**src/rtl/pong_match_ctrl_if.sv**
```systemverilog
// Signal bundle between the pong input/animation logic and the match sequencer.
// The testbench or pong top drives through master; pong_match_ctrl uses slave.
interface pong_match_ctrl_if;
  logic       frame_tick;
  logic       start;
  logic       pause;
  logic       miss_left;
  logic       miss_right;
  logic       ball_enable;
  logic       ball_reset;
  logic       serve_dir;
  logic [3:0] score1;
  logic [3:0] score2;
  logic       game_over;
  logic [1:0] winner;
  logic [2:0] state_dbg;

  modport master (
    output frame_tick, start, pause, miss_left, miss_right,
    input  ball_enable, ball_reset, serve_dir, score1, score2,
           game_over, winner, state_dbg
  );

  modport slave (
    input  frame_tick, start, pause, miss_left, miss_right,
    output ball_enable, ball_reset, serve_dir, score1, score2,
           game_over, winner, state_dbg
  );
endinterface

```
**src/rtl/pong_match_ctrl.sv**
```systemverilog
// Pong match sequencer: serve hold, play/pause gating, scoring and winner.
// Define PONG_WIN_BY_TWO_EN to require a two-point lead, with deuce fold.
module pong_match_ctrl #(
  parameter int WIN_SCORE   = 9,
  parameter int SERVE_DELAY = 60
) (
  input logic               clk,
  input logic               reset,
  pong_match_ctrl_if.slave  bus
);

  typedef enum logic [2:0] {
    ST_IDLE       = 3'd0,
    ST_SERVE_WAIT = 3'd1,
    ST_PLAY       = 3'd2,
    ST_POINT      = 3'd3,
    ST_GAME_OVER  = 3'd4
  } state_t;

  localparam logic [3:0] WIN        = 4'(WIN_SCORE);
  localparam logic [7:0] DELAY_LAST = 8'(SERVE_DELAY - 1);

  state_t     r_state;
  logic [7:0] r_cnt;
  logic [3:0] r_score1;
  logic [3:0] r_score2;
  logic       r_serve_dir;
  logic [1:0] r_winner;
  logic       r_ball_enable;
  logic       r_ball_reset;
  logic       r_game_over;

  state_t     w_state_nxt;
  logic [7:0] w_cnt_nxt;
  logic [3:0] w_score1_nxt;
  logic [3:0] w_score2_nxt;
  logic       w_serve_dir_nxt;
  logic [1:0] w_winner_nxt;
  logic       w_win_p1;
  logic       w_win_p2;
  logic       w_deuce;
  logic       w_miss_valid;

  // Extended to 5 bits so score+2 cannot wrap near the top of the 4-bit range.
`ifdef PONG_WIN_BY_TWO_EN
  assign w_win_p1 = (r_score1 >= WIN) && ({1'b0, r_score1} >= {1'b0, r_score2} + 5'd2);
  assign w_win_p2 = (r_score2 >= WIN) && ({1'b0, r_score2} >= {1'b0, r_score1} + 5'd2);
  assign w_deuce  = (r_score1 == WIN) && (r_score2 == WIN);
`else
  assign w_win_p1 = (r_score1 >= WIN);
  assign w_win_p2 = (r_score2 >= WIN);
  assign w_deuce  = 1'b0;
`endif

  assign w_miss_valid = !bus.pause && (bus.miss_left ^ bus.miss_right);

  // NOTE: every signal assigned here gets a default first, so no path can infer a latch.
  always_comb begin
    w_state_nxt     = r_state;
    w_cnt_nxt       = r_cnt;
    w_score1_nxt    = r_score1;
    w_score2_nxt    = r_score2;
    w_serve_dir_nxt = r_serve_dir;
    w_winner_nxt    = r_winner;
    unique case (r_state)
      ST_IDLE: begin
        w_score1_nxt = 4'd0;
        w_score2_nxt = 4'd0;
        if (bus.start) begin
          w_state_nxt     = ST_SERVE_WAIT;
          w_cnt_nxt       = 8'd0;
          w_serve_dir_nxt = 1'b0;
        end
      end
      ST_SERVE_WAIT: begin
        if (bus.frame_tick) begin
          w_cnt_nxt = r_cnt + 8'd1;
          if (r_cnt == DELAY_LAST) w_state_nxt = ST_PLAY;
        end
      end
      ST_PLAY: begin
        if (w_miss_valid) begin
          w_state_nxt = ST_POINT;
          if (bus.miss_left) begin
            w_score2_nxt    = r_score2 + 4'd1;
            w_serve_dir_nxt = 1'b1;
          end else begin
            w_score1_nxt    = r_score1 + 4'd1;
            w_serve_dir_nxt = 1'b0;
          end
        end
      end
      ST_POINT: begin
        if (w_win_p1 || w_win_p2) begin
          w_state_nxt  = ST_GAME_OVER;
          w_winner_nxt = w_win_p1 ? 2'b01 : 2'b10;
        end else begin
          w_state_nxt = ST_SERVE_WAIT;
          w_cnt_nxt   = 8'd0;
          if (w_deuce) begin
            w_score1_nxt = WIN - 4'd1;
            w_score2_nxt = WIN - 4'd1;
          end
        end
      end
      ST_GAME_OVER: begin
        if (bus.start) begin
          w_state_nxt     = ST_SERVE_WAIT;
          w_cnt_nxt       = 8'd0;
          w_score1_nxt    = 4'd0;
          w_score2_nxt    = 4'd0;
          w_winner_nxt    = 2'b00;
          w_serve_dir_nxt = 1'b0;
        end
      end
      default: w_state_nxt = ST_IDLE;
    endcase
  end

  // NOTE: registers use non-blocking assignments so all flops update together on the edge.
  always_ff @(posedge clk) begin
    if (reset) r_state <= ST_IDLE;
    else       r_state <= w_state_nxt;
  end

  // Outputs are decoded from the next state so they line up with the state register.
  always_ff @(posedge clk) begin
    if (reset) begin
      r_cnt         <= 8'd0;
      r_score1      <= 4'd0;
      r_score2      <= 4'd0;
      r_serve_dir   <= 1'b0;
      r_winner      <= 2'b00;
      r_ball_enable <= 1'b0;
      r_ball_reset  <= 1'b1;
      r_game_over   <= 1'b0;
    end else begin
      r_cnt         <= w_cnt_nxt;
      r_score1      <= w_score1_nxt;
      r_score2      <= w_score2_nxt;
      r_serve_dir   <= w_serve_dir_nxt;
      r_winner      <= w_winner_nxt;
      r_ball_enable <= (w_state_nxt == ST_PLAY) && !bus.pause;
      r_ball_reset  <= (w_state_nxt != ST_PLAY);
      r_game_over   <= (w_state_nxt == ST_GAME_OVER);
    end
  end

  assign bus.ball_enable = r_ball_enable;
  assign bus.ball_reset  = r_ball_reset;
  assign bus.serve_dir   = r_serve_dir;
  assign bus.score1      = r_score1;
  assign bus.score2      = r_score2;
  assign bus.game_over   = r_game_over;
  assign bus.winner      = r_winner;
  assign bus.state_dbg   = r_state;

endmodule

```
**src/flat_wrapper.sv**
```systemverilog
// flat-port wrapper written by rule: the top's interface ports become plain ports
module pong_match_ctrl_flat 
#(
  parameter int WIN_SCORE   = 9,
  parameter int SERVE_DELAY = 60
)
  (clk, reset, bus_frame_tick, bus_start, bus_pause, bus_miss_left, bus_miss_right, bus_ball_enable, bus_ball_reset, bus_serve_dir, bus_score1, bus_score2, bus_game_over, bus_winner, bus_state_dbg);
  pong_match_ctrl_if bus_i ();
  input logic clk;
  input logic reset;
  input wire logic [$bits(bus_i.frame_tick)-1:0] bus_frame_tick;
  input wire logic [$bits(bus_i.start)-1:0] bus_start;
  input wire logic [$bits(bus_i.pause)-1:0] bus_pause;
  input wire logic [$bits(bus_i.miss_left)-1:0] bus_miss_left;
  input wire logic [$bits(bus_i.miss_right)-1:0] bus_miss_right;
  output wire logic [$bits(bus_i.ball_enable)-1:0] bus_ball_enable;
  output wire logic [$bits(bus_i.ball_reset)-1:0] bus_ball_reset;
  output wire logic [$bits(bus_i.serve_dir)-1:0] bus_serve_dir;
  output wire logic [$bits(bus_i.score1)-1:0] bus_score1;
  output wire logic [$bits(bus_i.score2)-1:0] bus_score2;
  output wire logic [$bits(bus_i.game_over)-1:0] bus_game_over;
  output wire logic [$bits(bus_i.winner)-1:0] bus_winner;
  output wire logic [$bits(bus_i.state_dbg)-1:0] bus_state_dbg;
  assign bus_i.frame_tick = bus_frame_tick;
  assign bus_i.start = bus_start;
  assign bus_i.pause = bus_pause;
  assign bus_i.miss_left = bus_miss_left;
  assign bus_i.miss_right = bus_miss_right;
  assign bus_ball_enable = bus_i.ball_enable;
  assign bus_ball_reset = bus_i.ball_reset;
  assign bus_serve_dir = bus_i.serve_dir;
  assign bus_score1 = bus_i.score1;
  assign bus_score2 = bus_i.score2;
  assign bus_game_over = bus_i.game_over;
  assign bus_winner = bus_i.winner;
  assign bus_state_dbg = bus_i.state_dbg;
  pong_match_ctrl #(.WIN_SCORE(WIN_SCORE), .SERVE_DELAY(SERVE_DELAY)) u_core (.clk(clk), .reset(reset), .bus(bus_i));
endmodule
```
**config.mk**
```make
export PLATFORM = ihp-sg13g2
export DESIGN_NAME = pong_match_ctrl_flat
export DESIGN_NICKNAME = d
export VERILOG_FILES = /design/src/rtl/pong_match_ctrl_if.sv /design/src/rtl/pong_match_ctrl.sv /design/src/flat_wrapper.sv
export SDC_FILE = /design/constraint.sdc
export NUM_CORES = 1
export LEC_CHECK = 0
export BUFFER_PORTS_ARGS = -buffer_cell sg13g2_buf_4
export CORE_MARGIN = 18
export CORE_UTILIZATION = 55
export CTS_CLUSTER_DIAMETER = 100
export DETAILED_ROUTE_END_ITERATION = 7
export PLACE_DENSITY = 0.81
export SLEW_MARGIN = 0
export SYNTH_ARGS = -nofsm -noshare
export SYNTH_HDL_FRONTEND = slang
export SYNTH_SLANG_ARGS = --single-unit
```
**constraint.sdc**
```tcl
create_clock -name clk -period 2.3 [get_ports clk]
set_input_delay 0 -clock clk [delete_from_list [all_inputs] [get_ports clk]]
set_output_delay 0 -clock clk [all_outputs]
set_load 0.02 [all_outputs]
```
**ihp-sg13g2_excerpts/config.mk**
```make
# Excerpt of ihp-sg13g2/config.mk
# The design's config.mk overrides what is set with ?=.
export DONT_USE_CELLS += \
sg13g2_lgcp_1 \
sg13g2_sighold \
sg13g2_slgcp_1 \
sg13g2_dfrbp_2
export MIN_ROUTING_LAYER    ?= Metal2
export MAX_ROUTING_LAYER    ?= Metal5
```
**ihp-sg13g2_excerpts/tech.lef**
```lef
# Excerpt of ihp-sg13g2/lef/sg13g2_tech.lef
LAYER Metal2
  TYPE ROUTING ;
  DIRECTION VERTICAL ;
  PITCH 0.48 ;
  WIDTH 0.20 ;
END Metal2
LAYER Metal3
  TYPE ROUTING ;
  DIRECTION HORIZONTAL ;
  PITCH 0.42 ;
  WIDTH 0.20 ;
END Metal3
LAYER Metal4
  TYPE ROUTING ;
  DIRECTION VERTICAL ;
  PITCH 0.48 ;
  WIDTH 0.20 ;
END Metal4
LAYER Metal5
  TYPE ROUTING ;
  DIRECTION HORIZONTAL ;
  PITCH 0.42 ;
  WIDTH 0.20 ;
END Metal5
# Excerpt of ihp-sg13g2/lef/sg13g2_stdcell.lef
SITE CoreSite
  CLASS CORE ;
  SIZE 0.48 BY 3.78 ;
END CoreSite
```
**ihp-sg13g2_excerpts/setRC.tcl**
```tcl
# Excerpt of ihp-sg13g2/setRC.tcl
# kohm/um and pF/um, for estimates until the routed wires are extracted.
set_layer_rc -layer Metal2 -resistance 2.53519E-03 -capacitance 1.69121E-04
set_layer_rc -layer Metal3 -resistance 1.54329E-03 -capacitance 1.82832E-04
set_layer_rc -layer Metal4 -resistance 6.31424E-04 -capacitance 1.66454E-04
set_layer_rc -layer Metal5 -resistance 6.84051E-04 -capacitance 8.57431E-05
set_wire_rc -signal -resistance 2.07259E-03 -capacitance 1.73072E-04
set_wire_rc -clock -resistance 2.48603E-03 -capacitance 1.44812E-04
```
**ihp-sg13g2_excerpts/cells.lib**
```liberty
/* Parts of the Liberty data used for synthesis and timing (excerpt, values as in the source). It
   holds, for a selection of cell families, the type with the most instances after synthesis (run
   1). It also covers part of the worst setup path after synthesis (run 1). Some of that path's arcs
   have their delay table, with only the index points near the path's slews and loads. Further
   tables are examples, with their first few index points only. Other cells, attributes and tables
   are omitted. */
/* ihp-sg13g2/lib/sg13g2_stdcell_typ_1p20V_25C.lib */
library (sg13g2_stdcell_typ_1p20V_25C) {
  delay_model : table_lookup;
  capacitive_load_unit (1,pf);
  leakage_power_unit : "1pW";
  time_unit : "1ns";
  voltage_unit : "1V";
  input_threshold_pct_fall : 50;
  input_threshold_pct_rise : 50;
  nom_temperature : 25;
  nom_voltage : 1.2;
  output_threshold_pct_fall : 50;
  output_threshold_pct_rise : 50;
  slew_lower_threshold_pct_fall : 20;
  slew_lower_threshold_pct_rise : 20;
  slew_upper_threshold_pct_fall : 80;
  slew_upper_threshold_pct_rise : 80;
  operating_conditions (sg13g2_stdcell_typ_1p20V_25C) {
    process : 1;
    temperature : 25;
    voltage : 1.2;
  }
  power_lut_template (POWER_7x7ds1) {
    variable_1 : input_transition_time;
    variable_2 : total_output_net_capacitance;
  }
  lu_table_template (TIMING_DELAY_7x7ds1) {
    variable_1 : input_net_transition;
    variable_2 : total_output_net_capacitance;
  }
  power_lut_template (passive_POWER_7x1ds1) {
    variable_1 : input_transition_time;
  }
  cell (sg13g2_a21oi_1) {
    area : 9.072;
    cell_leakage_power : 114.477;
    pin (Y) {
      direction : "output";
      function : "!((A1*A2)+B1)";
      max_capacitance : 0.3;
      timing () {
        related_pin : "A1";
        timing_sense : negative_unate;
        timing_type : combinational;
        cell_rise (TIMING_DELAY_7x7ds1) {
          index_1 ("0.0186, 0.0966");
          index_2 ("0.001, 0.0234, 0.039");
          values ( \
            "0.0469102, 0.178703, 0.268736", \
            "0.0726478, 0.211162, 0.301619" \
          );
        }
      }
      internal_power () {
        related_pin : "B1";
        rise_power (POWER_7x7ds1) {
          index_1 ("0.0186, 0.0966, 0.174");
          index_2 ("0.001, 0.0234, 0.039");
          values ( \
            "0.00220478, 0.00264468, 0.0026041", \
            "0.00214634, 0.00240001, 0.00244723", \
            "0.00229774, 0.00232475, 0.00238325" \
          );
        }
      }
    }
    pin (A1) {
      direction : "input";
      capacitance : 0.00301392;
    }
    pin (A2) {
      direction : "input";
      capacitance : 0.00304949;
    }
    pin (B1) {
      direction : "input";
      capacitance : 0.00287829;
    }
  }
  cell (sg13g2_and4_2) {
    area : 16.3296;
    pin (X) {
      direction : "output";
      function : "(A*B*C*D)";
      max_capacitance : 0.6;
      timing () {
        related_pin : "D";
        timing_sense : positive_unate;
        timing_type : combinational;
        cell_rise (TIMING_DELAY_7x7ds1) {
          index_1 ("0.0186, 0.0966, 0.174");
          index_2 ("0.001, 0.0468");
          values ( \
            "0.16799, 0.266941", \
            "0.1966, 0.295924", \
            "0.218312, 0.318436" \
          );
        }
      }
    }
    pin (A) {
      direction : "input";
      capacitance : 0.00237367;
    }
    pin (B) {
      direction : "input";
      capacitance : 0.00249258;
    }
    pin (C) {
      direction : "input";
      capacitance : 0.00249039;
    }
    pin (D) {
      direction : "input";
      capacitance : 0.0024971;
    }
  }
  cell (sg13g2_buf_4) {
    area : 14.5152;
    pin (X) {
      direction : "output";
      function : "A";
      max_capacitance : 1.2;
      timing () {
        related_pin : "A";
        timing_sense : positive_unate;
        timing_type : combinational;
        cell_rise (TIMING_DELAY_7x7ds1) {
          index_1 ("0.0186, 0.0966, 0.174");
          index_2 ("0.001, 0.0936");
          values ( \
            "0.0708627, 0.146472", \
            "0.112562, 0.189354", \
            "0.142069, 0.221334" \
          );
        }
      }
    }
    pin (A) {
      direction : "input";
      capacitance : 0.00370215;
    }
  }
  cell (sg13g2_dfrbpq_1) {
    area : 48.9888;
    cell_leakage_power : 510.516;
    pin (Q) {
      direction : "output";
      function : "IQ";
      max_capacitance : 0.3;
      timing () {
        related_pin : "CLK";
        timing_sense : non_unate;
        timing_type : rising_edge;
        cell_rise (TIMING_DELAY_7x7ds1) {
          index_1 ("0.0186, 0.0966, 0.174");
          index_2 ("0.039, 0.0648");
          values ( \
            "0.264872, 0.336742", \
            "0.303134, 0.374646", \
            "0.328671, 0.400172" \
          );
        }
      }
    }
    pin (CLK) {
      direction : "input";
      capacitance : 0.00276968;
      internal_power () {
        rise_power (passive_POWER_7x1ds1) {
          index_1 ("0.0186, 0.0966, 0.174");
          values ( \
            "0.0110468, 0.0106605, 0.0106869" \
          );
        }
      }
    }
    pin (D) {
      direction : "input";
      capacitance : 0.00141962;
    }
    pin (RESET_B) {
      direction : "input";
      capacitance : 0.00508666;
    }
    ff (IQ,IQN) {
      clear : "RESET_B'";
      clocked_on : "CLK";
      next_state : "D";
    }
  }
  cell (sg13g2_nor2b_2) {
    area : 12.7008;
    pin (Y) {
      direction : "output";
      function : "!(A+!B_N)";
      max_capacitance : 0.6;
      timing () {
        related_pin : "B_N";
        timing_sense : positive_unate;
        timing_type : combinational;
        cell_rise (TIMING_DELAY_7x7ds1) {
          index_1 ("0.174, 0.3294");
          index_2 ("0.001, 0.0468");
          values ( \
            "0.14183, 0.278166", \
            "0.178896, 0.316831" \
          );
        }
      }
    }
    pin (A) {
      direction : "input";
      capacitance : 0.00567165;
    }
    pin (B_N) {
      direction : "input";
      capacitance : 0.00268047;
    }
  }
  cell (sg13g2_o21ai_1) {
    area : 9.072;
    cell_leakage_power : 126.64;
    pin (Y) {
      direction : "output";
      function : "!((A1+A2)*B1)";
      max_capacitance : 0.3;
      timing () {
        related_pin : "A1";
        timing_sense : negative_unate;
        timing_type : combinational;
        cell_fall (TIMING_DELAY_7x7ds1) {
          index_1 ("0.0186, 0.0966, 0.174");
          index_2 ("0.001, 0.0234");
          values ( \
            "0.0463427, 0.141384", \
            "0.0732122, 0.176555", \
            "0.089886, 0.206298" \
          );
        }
      }
    }
    pin (A1) {
      direction : "input";
      capacitance : 0.00337155;
    }
    pin (A2) {
      direction : "input";
      capacitance : 0.0033406;
    }
    pin (B1) {
      direction : "input";
      capacitance : 0.00320963;
    }
  }
  cell (sg13g2_or3_1) {
    area : 12.7008;
    pin (X) {
      direction : "output";
      function : "(A+B+C)";
      max_capacitance : 0.3;
      timing () {
        related_pin : "A";
        timing_sense : positive_unate;
        timing_type : combinational;
        cell_rise (TIMING_DELAY_7x7ds1) {
          index_1 ("0.0186, 0.0966");
          index_2 ("0.001, 0.0234");
          values ( \
            "0.0645564, 0.132197", \
            "0.105442, 0.173477" \
          );
        }
      }
    }
    pin (A) {
      direction : "input";
      capacitance : 0.00259423;
    }
    pin (B) {
      direction : "input";
      capacitance : 0.00252763;
    }
    pin (C) {
      direction : "input";
      capacitance : 0.00240308;
    }
  }
}
```
=== Yosys cells after proc, flatten, opt, wreduce, memory -nomap -nowiden ===
Index checks and enable logic that the tools add are counted.

* Add/sub/neg operators: 3
* Order comparisons: 2
* Equality and inequality tests: 16
* Mux-type cells: 25
* Bitwise logic cells: 1
* Reduce and logical (&&, ||, !) cells: 15

{| class="wikitable"
|+ Operator list
! cell !! number
|-
| 2-to-1 mux 8 bit || 3
|-
| case mux 4 bit (3 select lines) || 2
|-
| case mux 8 bit (3 select lines) || 1
|-
| 2-to-1 mux 4 bit || 5
|-
| 2-to-1 mux 3 bit || 5
|-
| case mux 3 bit (4 select lines) || 1
|-
| AND reduction 4 bit || 3
|-
| inequality test 2 bit, second input constant || 5
|-
| equality test 3 x 2 -> 1 bit, second input constant || 3
|-
| adder 4 x 1 -> 4 bit, second input constant || 2
|-
| adder 8 x 1 -> 8 bit, second input constant || 1
|-
| equality test 8 x 6 -> 1 bit, second input constant || 1
|-
| >= comparator 4 bit, second input constant || 2
|-
| equality test 3 bit, second input constant || 2
|-
| 2-to-1 mux 2 bit || 3
|-
| inequality test 2 x 1 -> 1 bit, second input constant || 3
|-
| AND reduction 3 bit || 2
|-
| nonzero test 3 bit || 2
|-
| case mux 2 bit (2 select lines) || 1
|-
| nonzero test 2 bit || 2
|-
| equality test 3 x 1 -> 1 bit, second input constant || 1
|-
| zero test 3 bit || 1
|-
| 2-to-1 mux 1 bit || 3
|-
| inequality test 3 x 2 -> 1 bit, second input constant || 1
|-
| other kinds (6) || 7
|}

* Bits in registers: 25
* Input bits: 7

=== Longest topological paths before layout ===
Gate-level depths: netlist (run 1).

* Depth in word-level cells: 6
* Mapped depth: 8

=== Least setup slack after synthesis (run 1) ===
Ideal clock, no wire load.

* Path kind: register to register
* From: register u_core.r_state[0], in the netlist u_core.bus.state_dbg[0]
* To: register u_core.r_cnt[4]
* Setup time: 128 ps
* Data arrival time: 1050 ps
* Data required time: 2172 ps
* Setup slack: 1123 ps
* Cell stages (with the launch flop): 8
* Path buffers: 2
* Clock period less this slack: 1177 ps
* Cell sequence: dfrbpq_1 > nor2b_2 > and4_2 > or3_1 > buf_4 > buf_16 > o21ai_1 > a21oi_1

* Longest elaborated chain between the ends: 4
* Elaborated cells on any way between the ends: 11
* Classes of those cells: eq/ne: 6; mux: 1; reduce/logical: 4

{| class="wikitable"
|+ Ends and longest elaborated chain
! what !! RTL line !! text
|-
| start, declared || pong_match_ctrl.sv:23 || <nowiki>state_t r_state;</nowiki>
|-
| start signal, assigned || pong_match_ctrl.sv:123 || <nowiki>else r_state <= w_state_nxt;</nowiki>
|-
| equality test 3 bit / zero test 3 bit (equally long branches) || pong_match_ctrl.sv:65 || <nowiki>unique case (r_state)</nowiki>
|-
| OR reduction 2 bit (no source line) || -- ||
|-
| inequality test 2 x 1 -> 1 bit (no source line) / nonzero test 3 bit (equally long branches) || -- ||
|-
| AND reduction 4 bit (no source line) || -- ||
|-
| end signal, assigned || pong_match_ctrl.sv:138 || <nowiki>r_cnt <= w_cnt_nxt;</nowiki>
|-
| end, declared || pong_match_ctrl.sv:24 || <nowiki>logic [7:0] r_cnt;</nowiki>
|}

Parallel ways exist; a longest one is shown, timed or not.
A chain may end at the register's enable or synchronous reset.

=== Worst setup path in the final report (run 1) ===
* From: register u_core.r_state[1], in the netlist u_core.bus.state_dbg[1]
* To: register u_core.r_cnt[2]

Same word-level chain as after synthesis.

=== Use of the excerpt's cells after synthesis (run 1) ===
{| class="wikitable"
|+ Cells by type
! cell !! number !! area of all instances (µm²)
|-
| a21oi_1 || 26 || 235.9
|-
| dfrbpq_1 || 24 || 1175.7
|-
| o21ai_1 || 14 || 127.0
|-
| or3_1 || 5 || 63.5
|-
| and4_2 || 2 || 32.7
|-
| buf_4 || 1 || 14.5
|-
| nor2b_2 || 1 || 12.7
|-
| types not in the excerpt (27) || 84 || 841.8
|-
| all cells || 157 || 2503.8
|}

=== Worst setup path after synthesis (run 1), arc by arc ===
Ideal clock, no wire load.

* Path kind: register to register
* Clock arrival at the launching flip-flop: 0.0000 ns

{| class="wikitable"
|+ Arcs
! cell !! pins !! edge in and out !! slew at the input (ns) !! output load (pF) !! cell delay (ns)
|-
| dfrbpq_1 || CLK->Q || rise->rise || 0.0000 || 0.0454 || 0.2736
|-
| nor2b_2 || B_N->Y || rise->rise || 0.1912 || 0.0113 || 0.1768
|-
| and4_2 || D->X || rise->rise || 0.0850 || 0.0116 || 0.2152
|-
| or3_1 || A->X || rise->rise || 0.0602 || 0.0039 || 0.0950
|-
| buf_4 || A->X || rise->rise || 0.0293 || 0.0300 || 0.1003
|-
| buf_16 || A->X || rise->rise || 0.0470 || 0.0326 || 0.0760
|-
| o21ai_1 || A1->Y || rise->fall || 0.0234 || 0.0030 || 0.0567
|-
| a21oi_1 || A1->Y || fall->rise || 0.0388 || 0.0014 || 0.0560
|}

* Data arrival time: 1.0496 ns
* Data required time: 2.1722 ns
* Setup slack: 1.1226 ns

==> impl_metrics.env, run 1 <==
export IMPL_yosysUniqueCellTypes=34
export IMPL_syn_avg_cell_area_sq_um=15.9
export IMPL_die_w_um=103
export IMPL_clk_latency_ns=0.20
export IMPL_regToRegStartpoint="u_core.bus.state_dbg[1]"
export IMPL_ys_ff_latch=24
export IMPL_synth_top_area_frac=0.470
export IMPL_grt_pass1_wl_mm=7.39
export IMPL_antenna_found_initial=0
export IMPL_power_density_mw_per_mm2=244
export IMPL_metal4_usage=0.00457
export IMPL_metal3_usage=0.101
export IMPL_placed_cell_area_sq_mm=0.00294
export IMPL_critPathArrivalTime_ns=1.45
export IMPL_nNetsFinal=219
export IMPL_synth_top_area_cell="dfrbpq_1"
export IMPL_cpMostUsedCell="buf_1"
export IMPL_hp_class="in2reg"
export IMPL_antenna_cells=0
export IMPL_yosys_top_cells_count="a21oi_1 (26), dfrbpq_1 (24), o21ai_1 (14)"
export IMPL_grt_usage=0.0624
export IMPL_cpLargestDelayFamily="simple AND/OR/NAND/NOR gates"
export IMPL_die_area_sq_mm=0.0107
export IMPL_finalWeightedCongestion=0.495
export IMPL_cts_root_buf="buf_2"
export IMPL_worstPathRequired_ns=2.38
export IMPL_drt_iter0_markers=90
export IMPL_worstMarginPinSlew_ns=0.265
export IMPL_rows=17
export IMPL_clock_sinks=24
export IMPL_endpoint_kind="flop"
export IMPL_pin_count=24
export IMPL_cts_tree="built"
export IMPL_start_util=0.580
export IMPL_synth_cells=157
export IMPL_max_stage_delay_ns=0.23
export IMPL_cts_resized=0
export IMPL_total_power_w=0.000736
export IMPL_design_area_sq_mm=0.00302
export IMPL_cts_max_level=2
export IMPL_post_route_util=0.700
export IMPL_max_cap_violations=0
export IMPL_fin_setup_tns_ns=0
export IMPL_dp_cells=203
export IMPL_firstDrtPassIters=4
export IMPL_grt_pass1_vias=1270
export IMPL_status="completed"
export IMPL_cts_buffer_depth=2
export IMPL_synth_seq_area_share=0.470
export IMPL_path_cells="buf_1 > nor2_2 > a22oi_1 > or3_1 > buf_1 > or3_2 > a21oi_1"
export IMPL_worst_r2r_setup_slack_ns=0.92
export IMPL_fillers=213
export IMPL_area_delta_synth_final_pct=20.7
export IMPL_max_slew_margin=0.894
export IMPL_synthFlopType="dfrbpq_1"
export IMPL_vias=1239
export IMPL_crit_type="reg2reg"
export IMPL_route_detailed_drc=0
export IMPL_synth_area_leaders="dfrbpq_1 (47%), a21oi_1 (9.4%), o21ai_1 (5.1%), nand2_1 (2.9%), or3_2 (2.9%)"
export IMPL_coreArea_sq_mm=0.00432
export IMPL_cts_clk_slew_worst_paths_ns=0.07
export IMPL_drv_slew=0
export IMPL_wl_mm=4.47
export IMPL_period_share=0.599
export IMPL_ff2ff_path_depth=7
export IMPL_netlist_area_sq_mm=0.00250
export IMPL_setup_viol=0
export IMPL_grt_busiest_layer="Metal2"
export IMPL_finalHoldViolCount=0
export IMPL_globalRouteOverflowTotal=0
export IMPL_fmax_ghz=0.726
export IMPL_grt_max_degree=9
export IMPL_synth_most_common_cell="a21oi_1"
export IMPL_final_antenna_net_count=0
export IMPL_r2r_end="u_core.r_cnt[2]"
export IMPL_rsz0062_at_grt="false"
export IMPL_crit_cells=7
export IMPL_leakage_nw=95.4
export IMPL_cp_num_buf_inv=2
export IMPL_ir_drop_mv=2.09
export IMPL_hpwl_mm=3.63
export IMPL_n_tap_cell=0
export IMPL_io_buffers=23
export IMPL_use_metal2=0.151
export IMPL_via_per_inst=5.90
export IMPL_critPathLaunch="u_core.bus.state_dbg[1]"
export IMPL_instances_no_fill=210
export IMPL_crit_end="u_core.r_cnt[2]"
export IMPL_avgRoutedWirePerCell_um=21.3
export IMPL_drive_above_1_share=0.186
export IMPL_critPathMaxFanout=8
export IMPL_cts_made_buffers=5
export IMPL_fin_crit_ns=1.38
export IMPL_drv_fanout=0
export IMPL_die_h_um=103
export IMPL_synth_warnings=1
export IMPL_critPathLaunchType="flop"
export IMPL_skew_ns=0.0103
export IMPL_critPathSlowestCell="dfrbpq_1"
## state kept, by name, summed over array words and instances (netlist names)
name	count
u_core.bus.ball_enable	1
u_core.r_cnt	8
u_core.bus.state_dbg	3
u_core.bus.serve_dir	1
u_core.bus.score2	4
u_core.bus.score1	4
u_core.bus.winner	2
u_core.bus.ball_reset	1
## power breakdown
group / total [W] / switching (W) / internal [W]
logic: 0.0000487 / 0.0000293 / 0.0000194
registers: 0.000562 / 0.00000180 / 0.000560
clock network: 0.000125 / 0.0000819 / 0.0000435
## per-layer routing
metal	routed length, um	part of all wire	up-vias
Metal5	1	0.00022	-
Metal4	199	0.045	2
Metal3	2000	0.45	35
Metal2	2270	0.51	545
Metal1	-	-	657
## worst min-delay path by stage
stage | start | end | slack (ns) | cells after the start
after floorplan | bus_pause | u_core.bus.ball_enable | 0.06 | 1
after global placement | bus_pause | u_core.bus.ball_enable | 0.16 | 2
after detailed placement | bus_pause | u_core.bus.ball_enable | 0.16 | 2
after CTS | bus_miss_left | u_core.bus.serve_dir | 0.08 | 5
after global routing | bus_miss_left | u_core.bus.score1[3] | 0.09 | 4
final | bus_miss_left | u_core.bus.serve_dir | 0.08 | 5
## worst register-to-register path: cells and delay by family, from the launching register on
family	cells	stage delay (ns)
AOI/OAI and AO/OA	2	0.18
DFF	1	0.23
and+or+nand+nor	3	0.54
buffers and inverters	2	0.30
## layout make-up
type,count,area (sq um),area share
repair buffers,30,403,0.133
inverters,10,54.4,0.0180
clock buffers,5,45.4,0.0150
flip-flops and latches,24,1180,0.389
multi-input cells,117,1170,0.387
tie cells,24,174,0.0577
## kinds of logic (layout without fill, tap and decap cells)
logic type                count (synthesis)  in the layout  synth area share
and+or+nand+nor                          68             68             0.270
xor gates and xnor gates                  1              1           0.00580
AOI/OAI and AO/OA                        46             46             0.175
other                                     1             24           0.00290
buffers and inverters                    15             45            0.0609
muxes                                     2              2            0.0152
DFF                                      24             24             0.470
## cells in the final DEF (no fill, tap or decap), drive strengths merged
cell / netlist / final
o21ai: 14 / 14
nor2b: 4 / 4
dlygate4sd3: 0 / 2
or2: 1 / 1
nand2b: 7 / 7
or4: 1 / 1
nand2: 10 / 10
or3: 10 / 10
nor3: 6 / 6
a21oi: 26 / 26
and4: 2 / 2
tiehi: 1 / 24
dfrbpq: 24 / 24
buf: 5 / 33
a21o: 2 / 2
nor4: 2 / 2
nand4: 3 / 3
mux2: 2 / 2
and2: 4 / 4
a22oi: 2 / 2
and3: 1 / 1
nand3: 6 / 6
a221oi: 2 / 2
inv: 10 / 10
nand3b: 1 / 1
xnor2: 1 / 1
nor2: 10 / 10
## through the flow
stage / hold WS, ns / setup WS [ns]
3_5_place_dp: 0.161 / 0.946
6_report: 0.0773 / 0.923
5_1_grt: 0.0937 / 0.811
3_3_place_gp: 0.161 / 1.01
4_1_cts: 0.0760 / 0.926
2_1_floorplan: 0.0559 / 1.12
## what timing repair did
action,4_1_cts,5_1_grt
hold endpoints to repair,3,0
hold buffers,2,0
setup buffers,0,0
Power figures use the tool's default switching activity.
==> run 2, diff against run 1 <==
- CORE_UTILIZATION: 55 -> 51
- PLACE_DENSITY: 0.81 -> 0.79
- clock period: 2.3 -> 1.2 ns (I/O delays scaled with it)
==> impl_metrics.env, run 2 (same netlist as run 1, synthesis figures left out) <==
export IMPL_status="completed"
export IMPL_finalWeightedCongestion=0.455
export IMPL_die_h_um=106
export IMPL_hpwl_mm=3.84
export IMPL_rows=18
export IMPL_grt_pass1_vias=1293
export IMPL_clk_latency_ns=0.19
export IMPL_grt_usage=0.0657
export IMPL_antenna_found_initial=0
export IMPL_finalHoldViolCount=0
export IMPL_n_tap_cell=0
export IMPL_nNetsFinal=241
export IMPL_cts_buffer_depth=2
export IMPL_max_stage_delay_ns=0.19
export IMPL_metal4_usage=0
export IMPL_pin_count=24
export IMPL_rsz0062_at_grt="true"
export IMPL_worstPathRequired_ns=1.26
export IMPL_area_delta_synth_final_pct=29.5
export IMPL_skew_ns=0.00318
export IMPL_max_cap_violations=0
export IMPL_cts_clk_slew_worst_paths_ns=0.04
export IMPL_largest_reg_flops=8
export IMPL_pre_cts_slack_ns=0.0485
export IMPL_leakage_nw=114
export IMPL_final_antenna_net_count=0
export IMPL_route_detailed_drc=0
export IMPL_fmax_ghz=0.882
export IMPL_grt_busiest_layer="Metal2"
export IMPL_cts_made_buffers=5
export IMPL_io_buffers=23
export IMPL_critPathLaunchType="flop"
export IMPL_start_util=0.529
export IMPL_cts_root_buf="buf_4"
export IMPL_crit_type="reg2reg"
export IMPL_drv_fanout=0
export IMPL_drt_iter0_markers=108
export IMPL_coreArea_sq_mm=0.00474
export IMPL_setup_viol=0
export IMPL_firstDrtPassIters=4
export IMPL_clock_sinks=24
export IMPL_cts_max_level=2
export IMPL_antenna_cells=0
export IMPL_fin_crit_ns=1.13
export IMPL_avgRoutedWirePerCell_um=21.1
export IMPL_drv_slew=0
export IMPL_via_per_inst=5.78
export IMPL_post_route_util=0.685
export IMPL_drive_above_1_share=0.216
export IMPL_path_cells="or3_1 > and4_2 > or3_1 > buf_2 > or3_2 > a21oi_2"
export IMPL_worstMarginPinSlew_ns=0.256
export IMPL_hp_class="in2reg"
export IMPL_vias=1340
export IMPL_wl_mm=4.90
export IMPL_grt_max_degree=9
export IMPL_top_register="u_core.r_cnt"
export IMPL_max_slew_margin=0.898
export IMPL_metal3_usage=0.0897
export IMPL_use_metal2=0.186
export IMPL_ir_drop_mv=4.42
export IMPL_die_w_um=106
export IMPL_critPathSlowestCell="dfrbpq_2"
export IMPL_critPathArrivalTime_ns=1.19
export IMPL_power_density_mw_per_mm2=466
export IMPL_setup_ws_ns=0.0658
export IMPL_cts_tree="built"
export IMPL_period_share=0.945
export IMPL_critPathMaxFanout=4
export IMPL_endpoint_kind="flop"
export IMPL_die_area_sq_mm=0.0113
export IMPL_globalRouteOverflowTotal=0
export IMPL_grt_pass1_wl_mm=7.93
export IMPL_most_common_layout_cells="buf_4 (29), tiehi (24), a21oi_1 (23), buf_1 (23), dfrbpq_1 (23)"
export IMPL_cpMostUsedCell="or3_1"
export IMPL_layout_commonest_cell="buf_4"
-- run 2: final timing paths --
check	start	to	slack, ns	cells after the start
max	u_core.bus.score1[2]	u_core.r_cnt[4]	0.07	6
min	reset	u_core.bus.score1[2]	0.04	3
max reg2reg	u_core.bus.score1[2]	u_core.r_cnt[4]	0.07	6
min reg2reg	u_core.bus.serve_dir	u_core.bus.serve_dir	0.32	2
-- run 2: area by class of cell --
cell class / instances / area [sq um]
Clock buffer: 5 / 72.6
Fill cell: 231 / 1490
Inverter: 10 / 54.4
Multi-Input combinational cell: 117 / 1200
Sequential cell: 24 / 1180
Tie cell: 24 / 174
Timing Repair Buffer: 52 / 568
-- run 2: where the power goes --
part           switching, W  internal [W]
clock              0.000162      0.000154
combinational     0.0000645     0.0000481
sequential       0.00000262       0.00108
total              0.000229       0.00128
-- run 2: critical path: cells and delay by family (launching register included) --
kind            cells  cell delay, ns
flops               1            0.19
buf+inv             1            0.10
compound gates      1            0.08
simple gates        4            0.63
-- run 2: per-layer routing --
metal	wire length, um	share of wire
Metal2	2730	0.56
Metal3	1960	0.40
Metal4	212	0.043
Metal5	0	0
-- run 2: through the flow --
stage,instances,TNS [ns],hold WS [ns],instance area [sq um],power [W]
floorplan,180,0,0.0559,2670,0.00117
global placement,218,0,0.164,3060,0.00119
detailed placement,218,0,0.165,3060,0.00119
CTS,224,0,0.0325,3140,0.00151
global route,232,-0.0359,0.0467,3240,0.00156
finish,232,0,0.0421,3240,0.00151
-- run 2: repair_timing --
action	in CTS	in global routing
hold endpoints to repair	1	0
setup buffers	0	8
endpoints found under the setup margin	0	16
hold buffers	1	0
resized for setup	0	10
==> run 3, diff against run 2 <==
- CORE_UTILIZATION: 51 -> 45
- PLACE_DENSITY: 0.79 -> 0.71
- SETUP_SLACK_MARGIN: not set -> 0.3
==> impl_metrics.env, run 3 (same netlist as run 1, synthesis figures left out) <==
export IMPL_status="completed"
export IMPL_antenna_cells=0
export IMPL_max_cap_violations=0
export IMPL_hpwl_mm=3.87
export IMPL_max_slew_margin=0.902
export IMPL_wl_mm=5.10
export IMPL_placed_cell_area_sq_mm=0.00309
export IMPL_setup_ws_ns=0.0122
export IMPL_pin_count=24
export IMPL_cpLargestDelayFamily="simple AND/OR/NAND/NOR gates"
export IMPL_seqCellArea_sq_mm=0.00119
export IMPL_worstHoldStart="bus_miss_left"
export IMPL_avgRoutedWirePerCell_um=21.2
export IMPL_clk_latency_ns=0.19
export IMPL_critPathMaxFanout=7
export IMPL_rsz0062_at_grt="true"
export IMPL_largest_reg_flops=8
export IMPL_drv_fanout=0
export IMPL_clock_sinks=24
export IMPL_cp_num_buf_inv=2
export IMPL_route_detailed_drc=0
export IMPL_die_area_sq_mm=0.0122
export IMPL_nNetsFinal=247
export IMPL_setup_viol=0
export IMPL_max_stage_delay_ns=0.21
export IMPL_whs_path_depth=4
export IMPL_pre_cts_slack_ns=0.0204
export IMPL_metal2Wirelength_mm=2.80
export IMPL_via_per_inst=5.63
export IMPL_min_to="u_core.bus.score1[3]"
export IMPL_io_buffers=23
export IMPL_cts_tree="built"
export IMPL_globalRouteOverflowTotal=0
export IMPL_firstDrtPassIters=4
export IMPL_period_share=0.990
export IMPL_finalWeightedCongestion=0.495
export IMPL_dp_cells=219
export IMPL_vias=1350
export IMPL_most_common_layout_cells="buf_4 (28), buf_1 (26), tiehi (24)"
export IMPL_cts_clk_slew_worst_paths_ns=0.05
export IMPL_coreArea_sq_mm=0.00531
export IMPL_worstPathRequired_ns=1.27
export IMPL_cts_max_level=2
export IMPL_top_register="u_core.r_cnt"
export IMPL_instances_no_fill=240
export IMPL_area_delta_synth_final_pct=38.0
export IMPL_critPathSlowestCell="or3_1"
export IMPL_layout_commonest_cell="buf_4"
export IMPL_cts_root_buf="buf_4"
export IMPL_ff2ff_path_depth=7
export IMPL_finalHoldViolCount=0
export IMPL_r2r_end="u_core.r_cnt[4]"
export IMPL_ir_drop_mv=3.77
export IMPL_start_util=0.472
export IMPL_final_antenna_net_count=0
export IMPL_fin_crit_ns=1.19
export IMPL_grt_usage=0.0618
export IMPL_grt_max_degree=9
export IMPL_hp_class="in2reg"
export IMPL_drt_iter0_markers=114
export IMPL_fmax_ghz=0.842
export IMPL_wl_metal3_mm=2.11
export IMPL_metal4WireLength_um=191
export IMPL_drive_above_1_share=0.308
export IMPL_leakage_nw=135
export IMPL_endpoint_kind="flop"
export IMPL_grt_pass1_vias=1367
export IMPL_worstMarginPinSlew_ns=0.246
export IMPL_die_w_um=111
export IMPL_antenna_found_initial=0
export IMPL_regToRegStartpoint="u_core.bus.score2[1]"
export IMPL_critPathArrivalTime_ns=1.26
export IMPL_grt_pass1_wl_mm=8.28
export IMPL_crit_type="reg2reg"
export IMPL_design_area_sq_mm=0.00346
export IMPL_power_density_mw_per_mm2=453
export IMPL_critPathLaunchType="flop"
export IMPL_cts_made_buffers=5
export IMPL_n_tap_cell=0
export IMPL_worst_r2r_setup_slack_ns=0.01
export IMPL_cts_buffer_depth=2
export IMPL_drv_slew=0
export IMPL_fillers=284
export IMPL_die_h_um=111
export IMPL_rows=19
export IMPL_multi_input_area_sq_mm=0.00127
export IMPL_path_cells="or3_1 > and4_2 > or3_1 > buf_8 > buf_8 > o21ai_1 > a21oi_2"
export IMPL_skew_ns=0.00525
## run 3: changes by cell type in the layout (fill, tap and decap cells not counted), moves of 3 or more
cell / previous run / this run
nor2_1: 9 / 6
dfrbpq_2: 1 / 8
a21oi_2: 3 / 11
dfrbpq_1: 23 / 16
buf_8: 0 / 4
buf_1: 23 / 26
nor2_2: 1 / 4
a21oi_1: 23 / 15
## run 3: how the worst max path moves through the flow
stage                       startpoint              end  slack (ns)  cells after the start
2_1_floorplan     u_core.bus.score2[0]  u_core.r_cnt[3]        0.09                      7
3_3_place_gp      u_core.bus.score2[1]  u_core.r_cnt[7]        0.07                      6
3_5_place_dp   u_core.bus.state_dbg[0]  u_core.r_cnt[4]        0.02                      8
4_1_cts           u_core.bus.score1[0]  u_core.r_cnt[4]        0.04                      7
5_1_grt           u_core.bus.score2[1]  u_core.r_cnt[5]       -0.05                      7
6_report          u_core.bus.score2[1]  u_core.r_cnt[4]        0.01                      7
## run 3: routing by layer
layer | track usage | share of wire | vias to the layer above
Metal3 | 0.0842 | 0.41 | 41
Metal2 | 0.174 | 0.55 | 591
Metal5 | 0 | 0 | -
Metal1 | - | - | 718
Metal4 | 0.00119 | 0.037 | 0
## run 3: final cells by class
cell class	instances	share of cell area
clock buffer	7	0.0252
multi-input combinational	117	0.367
sequential	24	0.344
tie	24	0.0504
inverter	10	0.0157
timing repair buffer	58	0.197
## run 3: where the power goes
group | switching (W) | internal (W)
clock network | 0.000169 | 0.000172
registers | 0.00000335 | 0.00108
logic | 0.0000718 | 0.0000666
## run 3: per-stage QoR
stage / hold slack, ns / setup TNS [ns] / util / power (W)
after floorplan: 0.0559 / 0 / - / 0.00117
after global placement: 0.164 / 0 / 0.581 / 0.00119
after detailed placement: 0.162 / 0 / 0.581 / 0.00119
after CTS: 0.0932 / 0 / 0.638 / 0.00157
after global routing: 0.106 / -0.215 / 0.651 / 0.00162
final: 0.111 / 0 / 0.651 / 0.00157
## run 3: repair_timing
item,4_1_cts,5_1_grt
pin swaps,15,7
setup buffers,8,4
hold endpoints to repair,3,0
resized for setup,22,8
endpoints found under the setup margin,21,24
hold buffers,2,0
## run 3: worst min-delay path, delay by kind of cell
family          cells  cell delay [ns]
buf+inv             1             0.08
simple gates        2             0.11
compound gates      1             0.09
